$ cat config.mk
export PLATFORM = ihp-sg13g2
export DESIGN_NAME = arbitro_rr
export DESIGN_NICKNAME = d
export VERILOG_FILES = /design/src/rtl/arbitro_rr_pkg.sv /design/src/rtl/arbitro_rr_prioridad.sv /design/src/rtl/arbitro_rr.sv
export SDC_FILE = /design/constraint.sdc
export NUM_CORES = 1
export LEC_CHECK = 0
export BUFFER_PORTS_ARGS = -buffer_cell sg13g2_buf_2
export CAP_MARGIN = 20
export CORE_AREA = 25 25 119 122
export DETAILED_ROUTE_END_ITERATION = 6
export DIE_AREA = 0 0 144 147
export PLACE_DENSITY = 0.86
export SYNTH_ARGS = -nofsm -noshare
export SYNTH_HDL_FRONTEND = slang
export SYNTH_SLANG_ARGS = --single-unit
$ cat constraint.sdc
create_clock -name clk -period 1.5 [get_ports clk]
set_input_delay 0.225 -clock clk [delete_from_list [all_inputs] [get_ports clk]]
set_output_delay 0.225 -clock clk [all_outputs]
set_load 0.005 [all_outputs]
$ cat src/rtl/arbitro_rr_pkg.sv
// Shared definitions for the four-queue egress path: queue count, FSM encoding
// and a small one-hot helper used by the arbiter and its benches.
package arbitro_rr_pkg;

  localparam int NUM_COLAS = 4;
  localparam int IDX_W     = 2;

  typedef enum logic [1:0] {
    IDLE     = 2'b00,
    ACTIVO   = 2'b01,
    PAUSA    = 2'b10,
    INVALIDO = 2'b11
  } estado_e;

  function automatic logic [NUM_COLAS-1:0] onehot(input logic [IDX_W-1:0] idx);
    logic [NUM_COLAS-1:0] r;
    r      = '0;
    r[idx] = 1'b1;
    return r;
  endfunction

endpackage

$ cat src/rtl/arbitro_rr_prioridad.sv
// Rotated priority encoder: first set request bit scanning puntero_i,
// puntero_i+1, ... modulo the number of queues.
module prioridad_rr
  import arbitro_rr_pkg::*;
(
  input  logic [NUM_COLAS-1:0] req_i,
  input  logic [IDX_W-1:0]     puntero_i,
  output logic                 valido_o,
  output logic [IDX_W-1:0]     indice_o
);

  logic [IDX_W-1:0] idx;

  // Scan from the farthest offset down so the nearest requester wins last.
  always_comb begin
    valido_o = 1'b0;
    indice_o = puntero_i;
    idx      = puntero_i;
    for (int k = NUM_COLAS - 1; k >= 0; k--) begin
      idx = puntero_i + IDX_W'(k);
      if (req_i[idx]) begin
        valido_o = 1'b1;
        indice_o = idx;
      end
    end
  end

endmodule

$ cat src/rtl/arbitro_rr.sv
// Round-robin arbiter feeding the 4:1 egress mux: pops one upstream queue per
// cycle and pushes the selected word into the downstream FIFO.
module arbitro_rr #(
  parameter int NUM_COLAS = 4,
  parameter int CONT_BITS = 8
) (
  input  logic                 clk,
  input  logic                 reset_L,
  input  logic [NUM_COLAS-1:0] fifo_vacio,
  input  logic                 fifo_casi_lleno_sal,
  output logic [NUM_COLAS-1:0] pop,
  output logic                 push,
  output logic [1:0]           selector,
  output logic                 enb,
  output logic [1:0]           estado,
  output logic [CONT_BITS-1:0] cont_grant0,
  output logic [CONT_BITS-1:0] cont_grant1,
  output logic [CONT_BITS-1:0] cont_grant2,
  output logic [CONT_BITS-1:0] cont_grant3
);
  import arbitro_rr_pkg::*;

  // Handshake: pop[g] and push are one-cycle strobes; the upstream FIFO g and
  // the downstream FIFO both act on the edge that ends the strobe cycle, and
  // the mux reads selector/enb combinationally during that same cycle.

  localparam logic [CONT_BITS-1:0] CONT_MAX = {CONT_BITS{1'b1}};

  estado_e                estado_q, estado_d;
  logic [1:0]             puntero_q, puntero_d;
  logic [1:0]             ultimo_q, ultimo_d;
  logic                   ultimo_vld_q, ultimo_vld_d;
  logic [NUM_COLAS-1:0]   pop_q, pop_d;
  logic                   push_q, push_d;
  logic [1:0]             selector_q, selector_d;
  logic [CONT_BITS-1:0]   cont_q [NUM_COLAS];
  logic [CONT_BITS-1:0]   cont_d [NUM_COLAS];

  logic                   hay_datos;
  logic [NUM_COLAS-1:0]   excluida;
  logic [NUM_COLAS-1:0]   req;
  logic                   gnt_vld;
  logic [1:0]             gnt_idx;
  logic                   grant;

  assign hay_datos = ~&fifo_vacio;

  // The last granted queue still looks non-empty for one cycle after its pop.
  assign excluida = ultimo_vld_q ? onehot(ultimo_q) : '0;
  assign req      = ~fifo_vacio & ~excluida;

  prioridad_rr u_prioridad (
    .req_i     (req),
    .puntero_i (puntero_q),
    .valido_o  (gnt_vld),
    .indice_o  (gnt_idx)
  );

  always_comb begin
    estado_d = estado_q;
    case (estado_q)
      IDLE: begin
        if (hay_datos) begin
          estado_d = fifo_casi_lleno_sal ? PAUSA : ACTIVO;
        end
      end
      ACTIVO: begin
        if (fifo_casi_lleno_sal) begin
          estado_d = PAUSA;
        end else if (!hay_datos) begin
          estado_d = IDLE;
        end
      end
      PAUSA: begin
        if (!fifo_casi_lleno_sal) begin
          estado_d = hay_datos ? ACTIVO : IDLE;
        end
      end
      default: estado_d = IDLE;
    endcase
  end

  // Only an edge that lands in ACTIVO may grant; almost-full never lands there.
  assign grant = (estado_d == ACTIVO) && gnt_vld;

  always_comb begin
    pop_d        = '0;
    push_d       = 1'b0;
    selector_d   = selector_q;
    puntero_d    = puntero_q;
    ultimo_d     = ultimo_q;
    ultimo_vld_d = 1'b0;
    for (int i = 0; i < NUM_COLAS; i++) begin
      cont_d[i] = cont_q[i];
    end
    if (grant) begin
      pop_d        = onehot(gnt_idx);
      push_d       = 1'b1;
      selector_d   = gnt_idx;
      puntero_d    = gnt_idx + 2'd1;
      ultimo_d     = gnt_idx;
      ultimo_vld_d = 1'b1;
      for (int i = 0; i < NUM_COLAS; i++) begin
        if ((gnt_idx == 2'(i)) && (cont_q[i] != CONT_MAX)) begin
          cont_d[i] = cont_q[i] + CONT_BITS'(1);
        end
      end
    end
  end

  always_ff @(posedge clk) begin
    if (!reset_L) begin
      estado_q     <= IDLE;
      puntero_q    <= '0;
      ultimo_q     <= '0;
      ultimo_vld_q <= 1'b0;
      pop_q        <= '0;
      push_q       <= 1'b0;
      selector_q   <= '0;
      for (int i = 0; i < NUM_COLAS; i++) begin
        cont_q[i] <= '0;
      end
    end else begin
      estado_q     <= estado_d;
      puntero_q    <= puntero_d;
      ultimo_q     <= ultimo_d;
      ultimo_vld_q <= ultimo_vld_d;
      pop_q        <= pop_d;
      push_q       <= push_d;
      selector_q   <= selector_d;
      for (int i = 0; i < NUM_COLAS; i++) begin
        cont_q[i] <= cont_d[i];
      end
    end
  end

  assign pop         = pop_q;
  assign push        = push_q;
  assign enb         = push_q;
  assign selector    = selector_q;
  assign estado      = estado_q;
  assign cont_grant0 = cont_q[0];
  assign cont_grant1 = cont_q[1];
  assign cont_grant2 = cont_q[2];
  assign cont_grant3 = cont_q[3];

endmodule

**Word-level counts from Yosys, hierarchy flattened**

Memories as Yosys holds them, arrays and structs flattened.
Cells that the tools add are included.

- Equal/unequal tests: 10
- Multiplexer cells: 40
- Reduce and logical (&&, ||, !) cells: 11
- $lt $le $gt $ge: 8
- Add/subtract/negate cells: 8
- Bitwise logic cells: 7

Operators with widths:

| cell | count |
|---|---|
| 2-to-1 mux 8 bit | 8 |
| adder 8 x 1 -> 8 bit, second input constant | 4 |
| 2-to-1 mux 32 bit | 1 |
| inequality test 8 bit, second input constant | 4 |
| < comparator 2 x 3 -> 1 bit, second input constant | 6 |
| 2-to-1 mux 2 bit | 9 |
| 2-to-1 mux 1 bit | 14 |
| binary-select mux 1 bit (select 2 bit) | 4 |
| NOT 4 bit | 2 |
| logical AND 1 bit | 7 |
| == test 2 x 1 -> 1 bit, second input constant | 3 |
| == test 2 bit, second input constant | 3 |
| one-hot mux 2 bit (3 select lines) | 1 |
| adder 2 x 1 -> 2 bit, second input constant | 2 |
| adder 2 bit, second input constant | 2 |
| AND 4 bit | 1 |
| demux 1 bit (select 2 bit) | 2 |
| greater-or-equal comparator 2 x 1 -> 1 bit, second input constant | 2 |
| zero test 2 bit | 2 |
| 2-to-1 mux 4 bit | 1 |
| bitwise OR 1 bit | 4 |
| AND reduction 4 bit | 1 |
| AND reduction 2 bit | 1 |

- Register bits after elaboration: 11
- Output and inout bits: 42
- Word-level logic and storage cells: 90
- Memories: 1
- Input bits: 7
- Memory bits (writable): 32

Memory list:

| memory | words | bits a word | rd ports | clocked after memory_dff | wr ports | line | text |
|---|---|---|---|---|---|---|---|
| cont_q | 4 | 8 | 4 | 0 | 4 | arbitro_rr.sv:36 | `logic [CONT_BITS-1:0] cont_q [NUM_COLAS];` |

**Longest topological paths before layout**

Gate-level depths: netlist of run 1.

- Depth after elaboration: 18
- Mapped depth: 10
- Gate-level depth less buffers: 7

**Modules after synthesis**

Synthesis of run 1 repeated with hierarchy kept, for this count alone.

- Cells, all modules: 265
- Area, all modules: 4,341.9 sq um

By module, submodules not included:

| module | cells each | times used | area each (sq um) | sequential area each (sq um) |
|---|---|---|---|---|
| arbitro_rr | 248 | 1 | 4,182.2 | 2,106.5 |
| prioridad_rr | 17 | 1 | 159.7 | 0.0 |

**Worst setup path before layout of run 1**

No wires, ideal clock.

- Kind: reg2reg
- Start point: register, netlist name selector[0]
- End point: memory cont_q[3][3], in the netlist cont_q[0][27]
- Library setup time: 0.118 ns
- Path slack: -0.102 ns
- Required time: 1.382 ns
- Period minus slack after synthesis: 1.602 ns
- Stages on the path, launching flop included: 10
- Path buffers: 2
- Data arrival time: 1.485 ns
- Path through: dfrbpq_1 -> buf_4 -> mux2_1 -> a21o_1 -> a21o_1 -> buf_2 -> a21o_1 -> nor4_2 -> nand4_1 -> mux2_1

RTL lines:

| item | line |
|---|---|
| to (decl) | arbitro_rr.sv:36 |

==> out/results.tsv, run 1 <==
metric	value	unit
place_area	0.00536	mm²
setup_slack	-0.0562	ns
wl_per_cell	22.1	µm
fin_nets	429	
drv_fanout	0	
utilization	66.0	%
ys_top_cells_by_area	dfrbpq_1 48%, mux2_1 5.0%, nor2_1 4.7%, a21oi_1 4.4%, nand2_1 3.8%	
hold_path_class	in2reg	
clock_path_buffers	2	
status	finished, violations left	
ir_drop	0.00337	V
worstSetupStartpointType	flop	
ys_types	31	
synth_xor_area_share	0.997	%
ys_seq_area_share	48.2	%
power_leakage	215	nW
cp-end-kind	flop	
dieHeight	147	µm
fin_hold_ws	0.148	ns
drive_above_1_share	23.1	%
antenna_found_initial	0	
boundaryPins	49	
cts_sinks	43	
failed_checks	negative setup slack	
fin_crit_sh	104	%
cp.arrival	1.66	ns
fin_cells	425	
cts.clk_slew.worst_paths	0.05	ns
diodes	0	
die_x	144	µm
dieArea	0.0212	mm²
fin_skew	0.00713	ns
synth-compound-area-share	12.8	%
area_growth	33.0	%
holdPathEnd	estado[1]	
ys.warnings.count	1	
hold_viol_final	0	
drc	0	
grt_pass1_wl	14500	µm
cts_tree	built	
dp_cells	397	
crit_type	reg2reg	
worst-path-max-fanout	6	
r2r_end	cont_q[0][4]	
wl	9400	µm
grt_pass1_vias	2401	
synth_mux_area_share	4.99	%
first_pass_iters	4	
worst_pin_slew	0.257	ns
nWellTaps	0	
cts_inserted_buffers	9	
rrSetupSlack	-0.06	ns
postSynthAreaPerCell	15.7	µm²
place_ws	-0.0642	ns
netlist_area	0.00437	mm²
htreeDepth	3	
mostFrequentLayoutCells	56 x buf_2, 43 x tiehi, 40 x dfrbpq_1, 39 x buf_1, 26 x inv_1	
overflow	0	
fillers	457	
start_util	49.6	%
p_per_area	426	mW/mm²
vias	2389	
grt_max_degree	9	
layout_commonest_cell	buf_2	
dpl.hpwl	7230	µm
cts_hold_buffers	0	
core_area	0.00880	mm²
reg2reg_depth	10	
rsz0062_at_grt	true	
setup_viol	16	
clk_latency	0.23	ns
netlist_instances	278	
grt.total_usage	5.94	%
synth_simple_gate_area_share	27.6	%
required	1.60	ns
whs_path_depth	3	
fin_crit	1.56	ns
worstReg2RegStart	selector[0]	
vias_per_cell	5.62	
max-cap-violations	0	
ctsRootBufferMaster	buf_4	
hp-start	fifo_casi_lleno_sal	
clock.fmax	643	MHz
rows	25	
fin_area	0.00581	mm²
io_buffers	48	
routabilityCongestion	0.490	
synth_area_leader_cell	dfrbpq_1	
synth_top_area_share	48.2	%
drtIter0Drc	217	
postRouteAntennaNets	0	
max_slew_margin	89.8	%
synth_comb_area_leader	simple AND/OR/NAND/NOR gates	
synth-seq-cells	43	
maxSlewViolCount	0	
==> metrics by stage <==
step | TNS, ns | total power, mW
2_1_floorplan | -0.139 | 1.80
3_3_place_gp | -0.0812 | 1.91
3_5_place_dp | -0.713 | 1.92
4_1_cts | -0.0462 | 2.42
5_1_grt | -2.71 | 2.56
6_report | -0.356 | 2.47
==> power by group <==
group	switching, mW	internal [mW]
logic	0.195	0.159
clock network	0.269	0.231
registers	0.0258	1.60
==> cell type report <==
type                       count  area, µm²  share of cell area [%]
clock buffer                   9        131                    2.25
clock inverter                 5       27.2                   0.469
inverter                      21        114                    1.97
multi-input combinational    199       2130                    36.7
sequential                    43       2110                    36.4
tie                           43        312                    5.37
timing repair buffer         105        982                    16.9
==> Yosys cell counts, drive strengths merged <==
cell type	number
tiehi	1
or3	8
a22oi	3
xnor2	3
nor2	29
nand2	23
and3	4
and4	4
inv	21
o21ai	16
nor3	9
a21oi	21
nand4	10
and2	16
or2	2
mux2	12
a21o	6
nand3b	1
nor2b	3
nand3	12
dfrbpq	43
nor4	6
nand2b	2
a221oi	8
buf	14
or4	1
==> how the worst max path moves through the flow <==
| stage | startpoint | end | slack [ns] | cells past startpoint |
|---|---|---|---|---|
| CTS | selector[0] | cont_q[0][11] | -0.02 | 9 |
| floorplan | selector[0] | cont_q[0][27] | -0.06 | 9 |
| global placement | fifo_vacio[3] | cont_q[0][17] | -0.02 | 8 |
| detailed placement | fifo_vacio[2] | cont_q[0][17] | -0.06 | 8 |
| finish | selector[0] | cont_q[0][4] | -0.06 | 10 |
| global route | selector[0] | cont_q[0][4] | -0.14 | 10 |
==> cells by family (layout without fill, tap and decap cells) <==
logic type	after synthesis	in the layout
simple gates	130	130
compound gates	54	54
flops	43	43
buf+inv	35	140
mux	12	12
xor+xnor	3	3
other cells	1	43
==> repair_timing <==
action / in CTS / in global routing
pin swaps: 9 / 16
setup buffers: 5 / 12
setup endpoints to repair: 19 / 32
gates resized for setup: 8 / 25
endpoints found under the hold margin: 0 / 0
==> critical path, cell delays in order, from the launching register on <==
cell      delay (ns)
dfrbpq_2        0.22
mux2_1          0.17
a21o_1          0.14
a21o_1          0.16
buf_1           0.09
nor4_2          0.18
o21ai_1         0.08
buf_4           0.11
buf_2           0.08
o21ai_1         0.10
a21oi_1         0.10
==> sequential cells by signal (all words and copies together) (netlist names) <==
name and count:
cont_q 32, selector 2, pop 4, puntero_q 2
enb 1, estado 2
==> layer usage <==
metal	share of wire [%]	wire length, µm	GRT usage (%)	vias to the layer above
Metal1	-	-	-	1259
Metal2	56	5240	16.3	1073
Metal3	40	3760	8.39	57
Metal4	4.3	402	0.130	0
Metal5	0	0	0	-
Power figures use the tool's default switching activity.
==> run 2, diff against run 1 <==
--- a/config.mk
+++ b/config.mk
@@ -7,10 +7,11 @@
 export LEC_CHECK = 0
 export BUFFER_PORTS_ARGS = -buffer_cell sg13g2_buf_2
 export CAP_MARGIN = 20
-export CORE_AREA = 25 25 119 122
+export CORE_AREA = 25 25 120 123
 export DETAILED_ROUTE_END_ITERATION = 6
-export DIE_AREA = 0 0 144 147
-export PLACE_DENSITY = 0.86
+export DIE_AREA = 0 0 145 148
+export PLACE_DENSITY = 0.84
 export SYNTH_ARGS = -nofsm -noshare
 export SYNTH_HDL_FRONTEND = slang
+export SYNTH_HIERARCHICAL = 1
 export SYNTH_SLANG_ARGS = --single-unit
==> out/results.tsv, run 2 <==
metric	value	unit
grt_pass1_vias	2350	
switchingPower	0.426	mW
crit_slowest_cell	or4_1	
boundaryPins	49	
antenna_found_initial	0	
hold_path_class	in2reg	
ctsRootBufferMaster	buf_4	
drc	0	
synth_top_area_share	48.5	%
synth_ff_type	dfrbpq_1	
drt-metal2-wl	5080	µm
worstPathCellList	and2_2, a21oi_2, nor2b_2, nand2b_1, a221oi_1, buf_2, buf_2, nand2b_1, or4_1, buf_2, or3_1, a21oi_2	
cts.clk_slew.worst_paths	0.05	ns
hp-start	fifo_casi_lleno_sal	
htreeDepth	3	
p_comb_share	10.9	%
overflow	0	
largest_register_ffs	32	
ys.warnings.count	4	
dieHeight	148	µm
dieArea	0.0215	mm²
crit_type	reg2reg	
clk_latency	0.24	ns
routabilityCongestion	0.516	
area_growth	32.8	%
ys_types	33	
mostFrequentLayoutCells	62 x buf_2, 44 x buf_1, 43 x tiehi, 41 x dfrbpq_1, 18 x inv_1	
p_int	1.94	mW
synth.most_common_cell	dfrbpq_1	
worst-path-max-fanout	4	
postSynthAreaPerCell	16.4	µm²
core_area	0.00894	mm²
place_ws	-0.159	ns
vias	2369	
rows	25	
grt_pass1_wl	14800	µm
setup_slack	-0.211	ns
maxSlewViolCount	0	
max-cap-violations	0	
largest-register	cont_q	
start_util	48.6	%
critPathMaxStageDelay	0.25	ns
netlist_instances	265	
max_slew_margin	90.1	%
grt.total_usage	6.04	%
cts_tree	built	
cts_sinks	43	
cp.arrival	1.82	ns
switching_share	18.0	%
failed_checks	negative setup slack	
grt_max_degree	9	
io_buffers	48	
required	1.61	ns
clock_path_buffers	2	
fin_nets	421	
layout_commonest_cell	buf_2	
synth_area_leader_cell	dfrbpq_1	
cp-end-kind	flop	
utilization	64.5	%
wl_metal3	3870	µm
diodes	0	
clock.fmax	584	MHz
power_frac_clock	21.2	%
pwr-share-seq	68.0	%
nWellTaps	0	
synth-seq-cells	43	
fin_skew	0.00831	ns
fin_hold_ws	0.137	ns
netlist_area	0.00434	mm²
wl	9310	µm
ir_drop	0.00668	V
crit_start	ultimo_q[1]	
setup_viol	32	
fin_crit_sh	114	%
p_per_area	410	mW/mm²
cts_inserted_buffers	9	
postRouteAntennaNets	0	
power_leakage	223	nW
drv_fanout	0	
ys_top_cells_by_area	dfrbpq_1 49%, a21oi_1 5.4%, and2_1 3.8%, and4_1 3.7%, mux2_1 3.3%	
drtIter0Drc	155	
rsz0062_at_grt	true	
crit_top_cell	buf_2	
hold_viol_final	0	
ys_seq_area_share	48.5	%
die_x	145	µm
synth_common_cells	43 x dfrbpq_1, 26 x a21oi_1, 19 x nor2_1	
worst_pin_slew	0.248	ns
dpl.hpwl	6900	µm
cts_hold_buffers	0	
vias_per_cell	5.68	
drive_above_1_share	27.1	%
status	finished, violations left	
worstSetupStartpointType	flop	
dr_wl_metal4	359	µm
fin_crit	1.71	ns
wl_per_cell	22.3	µm
worstReg2RegStart	ultimo_q[1]	
first_pass_iters	4	
run 2: changes by cell type after synthesis, moves of 6 or more:
cell	before	now
and4_1	4	11
inv_1	21	13
nand2_1	23	15
nand2b_1	2	8
nor2_1	28	19
nor3_1	9	16
run 2: metrics by stage:
step / power, mW / instance area [µm²] / TNS [ns] / instances
finish: 2.36 / 5770 / -4.80 / 417
global route: 2.46 / 5770 / -8.39 / 417
CTS: 2.36 / 5650 / -3.14 / 410
detailed placement: 1.84 / 5320 / -3.11 / 386
global placement: 1.84 / 5320 / -1.84 / 386
floorplan: 1.76 / 4710 / -0.918 / 307
run 2: per-layer routing:
metal	share of wire (%)	track usage [%]	vias to the layer above
Metal4	3.9	0	0
Metal3	42	8.60	63
Metal2	55	16.6	1059
Metal1	-	-	1247
Metal5	0	0	-
run 2: area by class of cell:
class / instances / area [µm²]
Timing Repair Buffer: 109 / 943
Clock buffer: 9 / 131
Sequential cell: 43 / 2110
Tie cell: 43 / 312
Fill cell: 474 / 3170
Multi-Input combinational cell: 195 / 2170
Clock inverter: 5 / 27.2
Inverter: 13 / 70.8
run 2: path summary, 6_finish.rpt:
| path | cells after the start | slack (ns) | end |
|---|---|---|---|
| setup / recovery | 12 | -0.21 | cont_q[2][0] |
| hold / removal | 2 | 0.14 | estado[0] |
| setup reg to reg | 12 | -0.21 | cont_q[2][0] |
| hold reg to reg | 2 | 0.33 | cont_q[0][7] |
run 2: timing repair:
action | 4_1_cts | 5_1_grt
gates cloned | 0 | 0
endpoints found under the setup margin | 32 | 39
setup buffers | 10 | 10
pin swaps | 22 | 14
resized for setup | 21 | 14
run 2: power by group through the flow:
stage | clock network (mW) | registers (mW) | logic [mW]
detailed placement | 0 | 1.63 | 0.217
finish | 0.500 | 1.61 | 0.257
CTS | 0.514 | 1.60 | 0.239
global route | 0.566 | 1.61 | 0.287
global placement | 0 | 1.62 | 0.212
floorplan | 0 | 1.62 | 0.135
run 2: kinds of logic (layout without fill, tap and decap cells):
| kind of cell | Yosys count | count (layout) | share of synthesized area, % |
|---|---|---|---|
| simple gates | 141 | 141 | 32.7 |
| compound gates | 46 | 46 | 10.4 |
| flops | 43 | 43 | 48.5 |
| buf+inv | 26 | 136 | 4.85 |
| mux | 8 | 8 | 3.34 |
| other cells | 1 | 43 | 0.167 |
run 2: worst max-delay path: cells and delay by family, from the launching register on:
family	cells	cell delay [ns]
flops	1	0.19
simple gates	6	0.83
buf+inv	3	0.30
compound gates	3	0.26
==> run 3, diff against run 2 <==
--- a/config.mk
+++ b/config.mk
@@ -7,10 +7,10 @@
 export LEC_CHECK = 0
 export BUFFER_PORTS_ARGS = -buffer_cell sg13g2_buf_2
 export CAP_MARGIN = 20
-export CORE_AREA = 25 25 120 123
+export CORE_AREA = 25 25 138 107
 export DETAILED_ROUTE_END_ITERATION = 6
-export DIE_AREA = 0 0 145 148
-export PLACE_DENSITY = 0.84
+export DIE_AREA = 0 0 163 132
+export PLACE_DENSITY = 0.85
 export SYNTH_ARGS = -nofsm -noshare
 export SYNTH_HDL_FRONTEND = slang
 export SYNTH_HIERARCHICAL = 1
==> constraint.sdc (replaced) <==
create_clock -name clk -period 1.5 [get_ports clk]
set_input_delay 0.225 -clock clk [delete_from_list [all_inputs] [get_ports clk]]
set_output_delay 0.225 -clock clk [all_outputs]
set_load 0.02 [all_outputs]
==> out/results.tsv, run 3 (synthesis results as in run 2) <==
metric	value	unit
largest-register	cont_q	
vias	2435	
dieArea	0.0215	mm²
power_leakage	226	nW
setup_slack	-0.212	ns
grt_pass1_vias	2397	
fin_hold_ws	0.158	ns
pwr-share-seq	67.2	%
cts_inserted_buffers	9	
nWellTaps	0	
fin_cells	425	
p_total	2.39	mW
fillers	447	
diodes	0	
mostFrequentLayoutCells	66 x buf_2, 49 x buf_1, 43 x tiehi, 40 x dfrbpq_1, 20 x a21oi_1	
maxSlewViolCount	0	
cts_sinks	43	
hold_path_class	in2reg	
fin_skew	0.00592	ns
clock_path_buffers	2	
p_int	1.94	mW
overflow	0	
routabilityCongestion	0.506	
die_x	163	µm
status	finished, violations left	
max_slew_margin	90.5	%
drv_fanout	0	
area_growth	33.4	%
grt.total_usage	6.24	%
dp_cells	388	
ctsRootBufferMaster	buf_4	
setup_viol	36	
cts.clk_slew.worst_paths	0.05	ns
switchingPower	0.452	mW
crit_type	reg2reg	
clk_latency	0.23	ns
rsz0062_at_grt	true	
p_comb_share	12.0	%
grt_max_degree	9	
power_frac_clock	20.9	%
layout_commonest_cell	buf_2	
switching_share	18.9	%
clock.fmax	584	MHz
cp.arrival	1.83	ns
max-cap-violations	0	
postRouteAntennaNets	0	
hold_viol_final	0	
failed_checks	negative setup slack	
p_per_area	413	mW/mm²
core_area	0.00892	mm²
worst-path-max-fanout	4	
ir_drop	0.00376	V
vias_per_cell	5.73	
dieHeight	132	µm
start_util	48.7	%
rows	21	
drc	0	
wl_per_cell	23.4	µm
antenna_found_initial	0	
drtIter0Drc	250	
worst_pin_slew	0.238	ns
largest_register_ffs	32	
io_buffers	48	
grt_pass1_wl	15400	µm
boundaryPins	49	
first_pass_iters	4	
wl	9970	µm
fin_crit	1.71	ns
drive_above_1_share	26.1	%
fin_crit_sh	114	%
fin_nets	429	
dpl.hpwl	7460	µm
worstSetupStartpointType	flop	
required	1.62	ns
cts_tree	built	
cp-end-kind	flop	
htreeDepth	3	
## run 3: cell types whose count changed in the layout (fill, tap and decap cells not counted), sizes merged
cell and delta:
buf +8
## run 3: final timing paths
kind	from	to	slack, ns	cells after the start
max	ultimo_q[1]	cont_q[3][2]	-0.21	10
min	fifo_casi_lleno_sal	estado[0]	0.16	2
max reg2reg	ultimo_q[1]	cont_q[3][2]	-0.21	10
min reg2reg	cont_q[1][7]	cont_q[1][7]	0.33	2
## run 3: what timing repair did
item / in CTS / in global routing
resized for setup: 16 / 16
hold buffers: 0 / 0
endpoints found under the setup margin: 34 / 41
pin swaps: 21 / 9
hold endpoints to repair: 0 / 0
setup buffers: 16 / 8
## run 3: cell type report
cell class                      instances  area, µm²  share of cell area [%]
Sequential cell                        43       2110                    36.5
Timing Repair Buffer                  117       1000                    17.3
Inverter                               13       70.8                    1.22
Clock buffer                            9        131                    2.25
Tie cell                               43        312                    5.39
Clock inverter                          5       27.2                   0.470
Multi-Input combinational cell        195       2140                    36.9
## run 3: critical path: stages (launching register included)
cell and delay, ns:
dfrbpq_2 0.21, and2_2 0.12, a21oi_2 0.09, nor2b_2 0.11, nand2b_1 0.10, a221oi_1 0.23
nand4_1 0.20, buf_1 0.12, nor4_2 0.13, nor2b_2 0.14, mux2_1 0.16
## run 3: power groups by stage
stage	clock network, mW	logic [mW]	registers, mW
after global placement	0	0.224	1.63
after CTS	0.512	0.260	1.61
after global routing	0.562	0.315	1.61
final	0.500	0.287	1.61
after detailed placement	0	0.232	1.63
after floorplan	0	0.132	1.64
## run 3: through the flow
stage          TNS (ns)  util, %  setup slack [ns]  area, µm²
3_5_place_dp      -3.75     59.8            -0.201       5330
4_1_cts           -3.48     63.7            -0.159       5680
2_1_floorplan     -1.40        -            -0.152       4690
6_report          -5.67     65.0            -0.212       5790
3_3_place_gp      -1.41     59.8           -0.0958       5330
5_1_grt          -10.25     65.0            -0.339       5790
## run 3: routing by layer
| metal | vias up | GRT usage, % | part of all wire [%] | wire, µm |
|---|---|---|---|---|
| Metal1 | 1263 | - | - | - |
| Metal2 | 1085 | 15.7 | 53 | 5230 |
| Metal3 | 87 | 9.84 | 43 | 4240 |
| Metal4 | 0 | 0 | 4.9 | 488 |
| Metal5 | - | 0 | 0 | 0 |
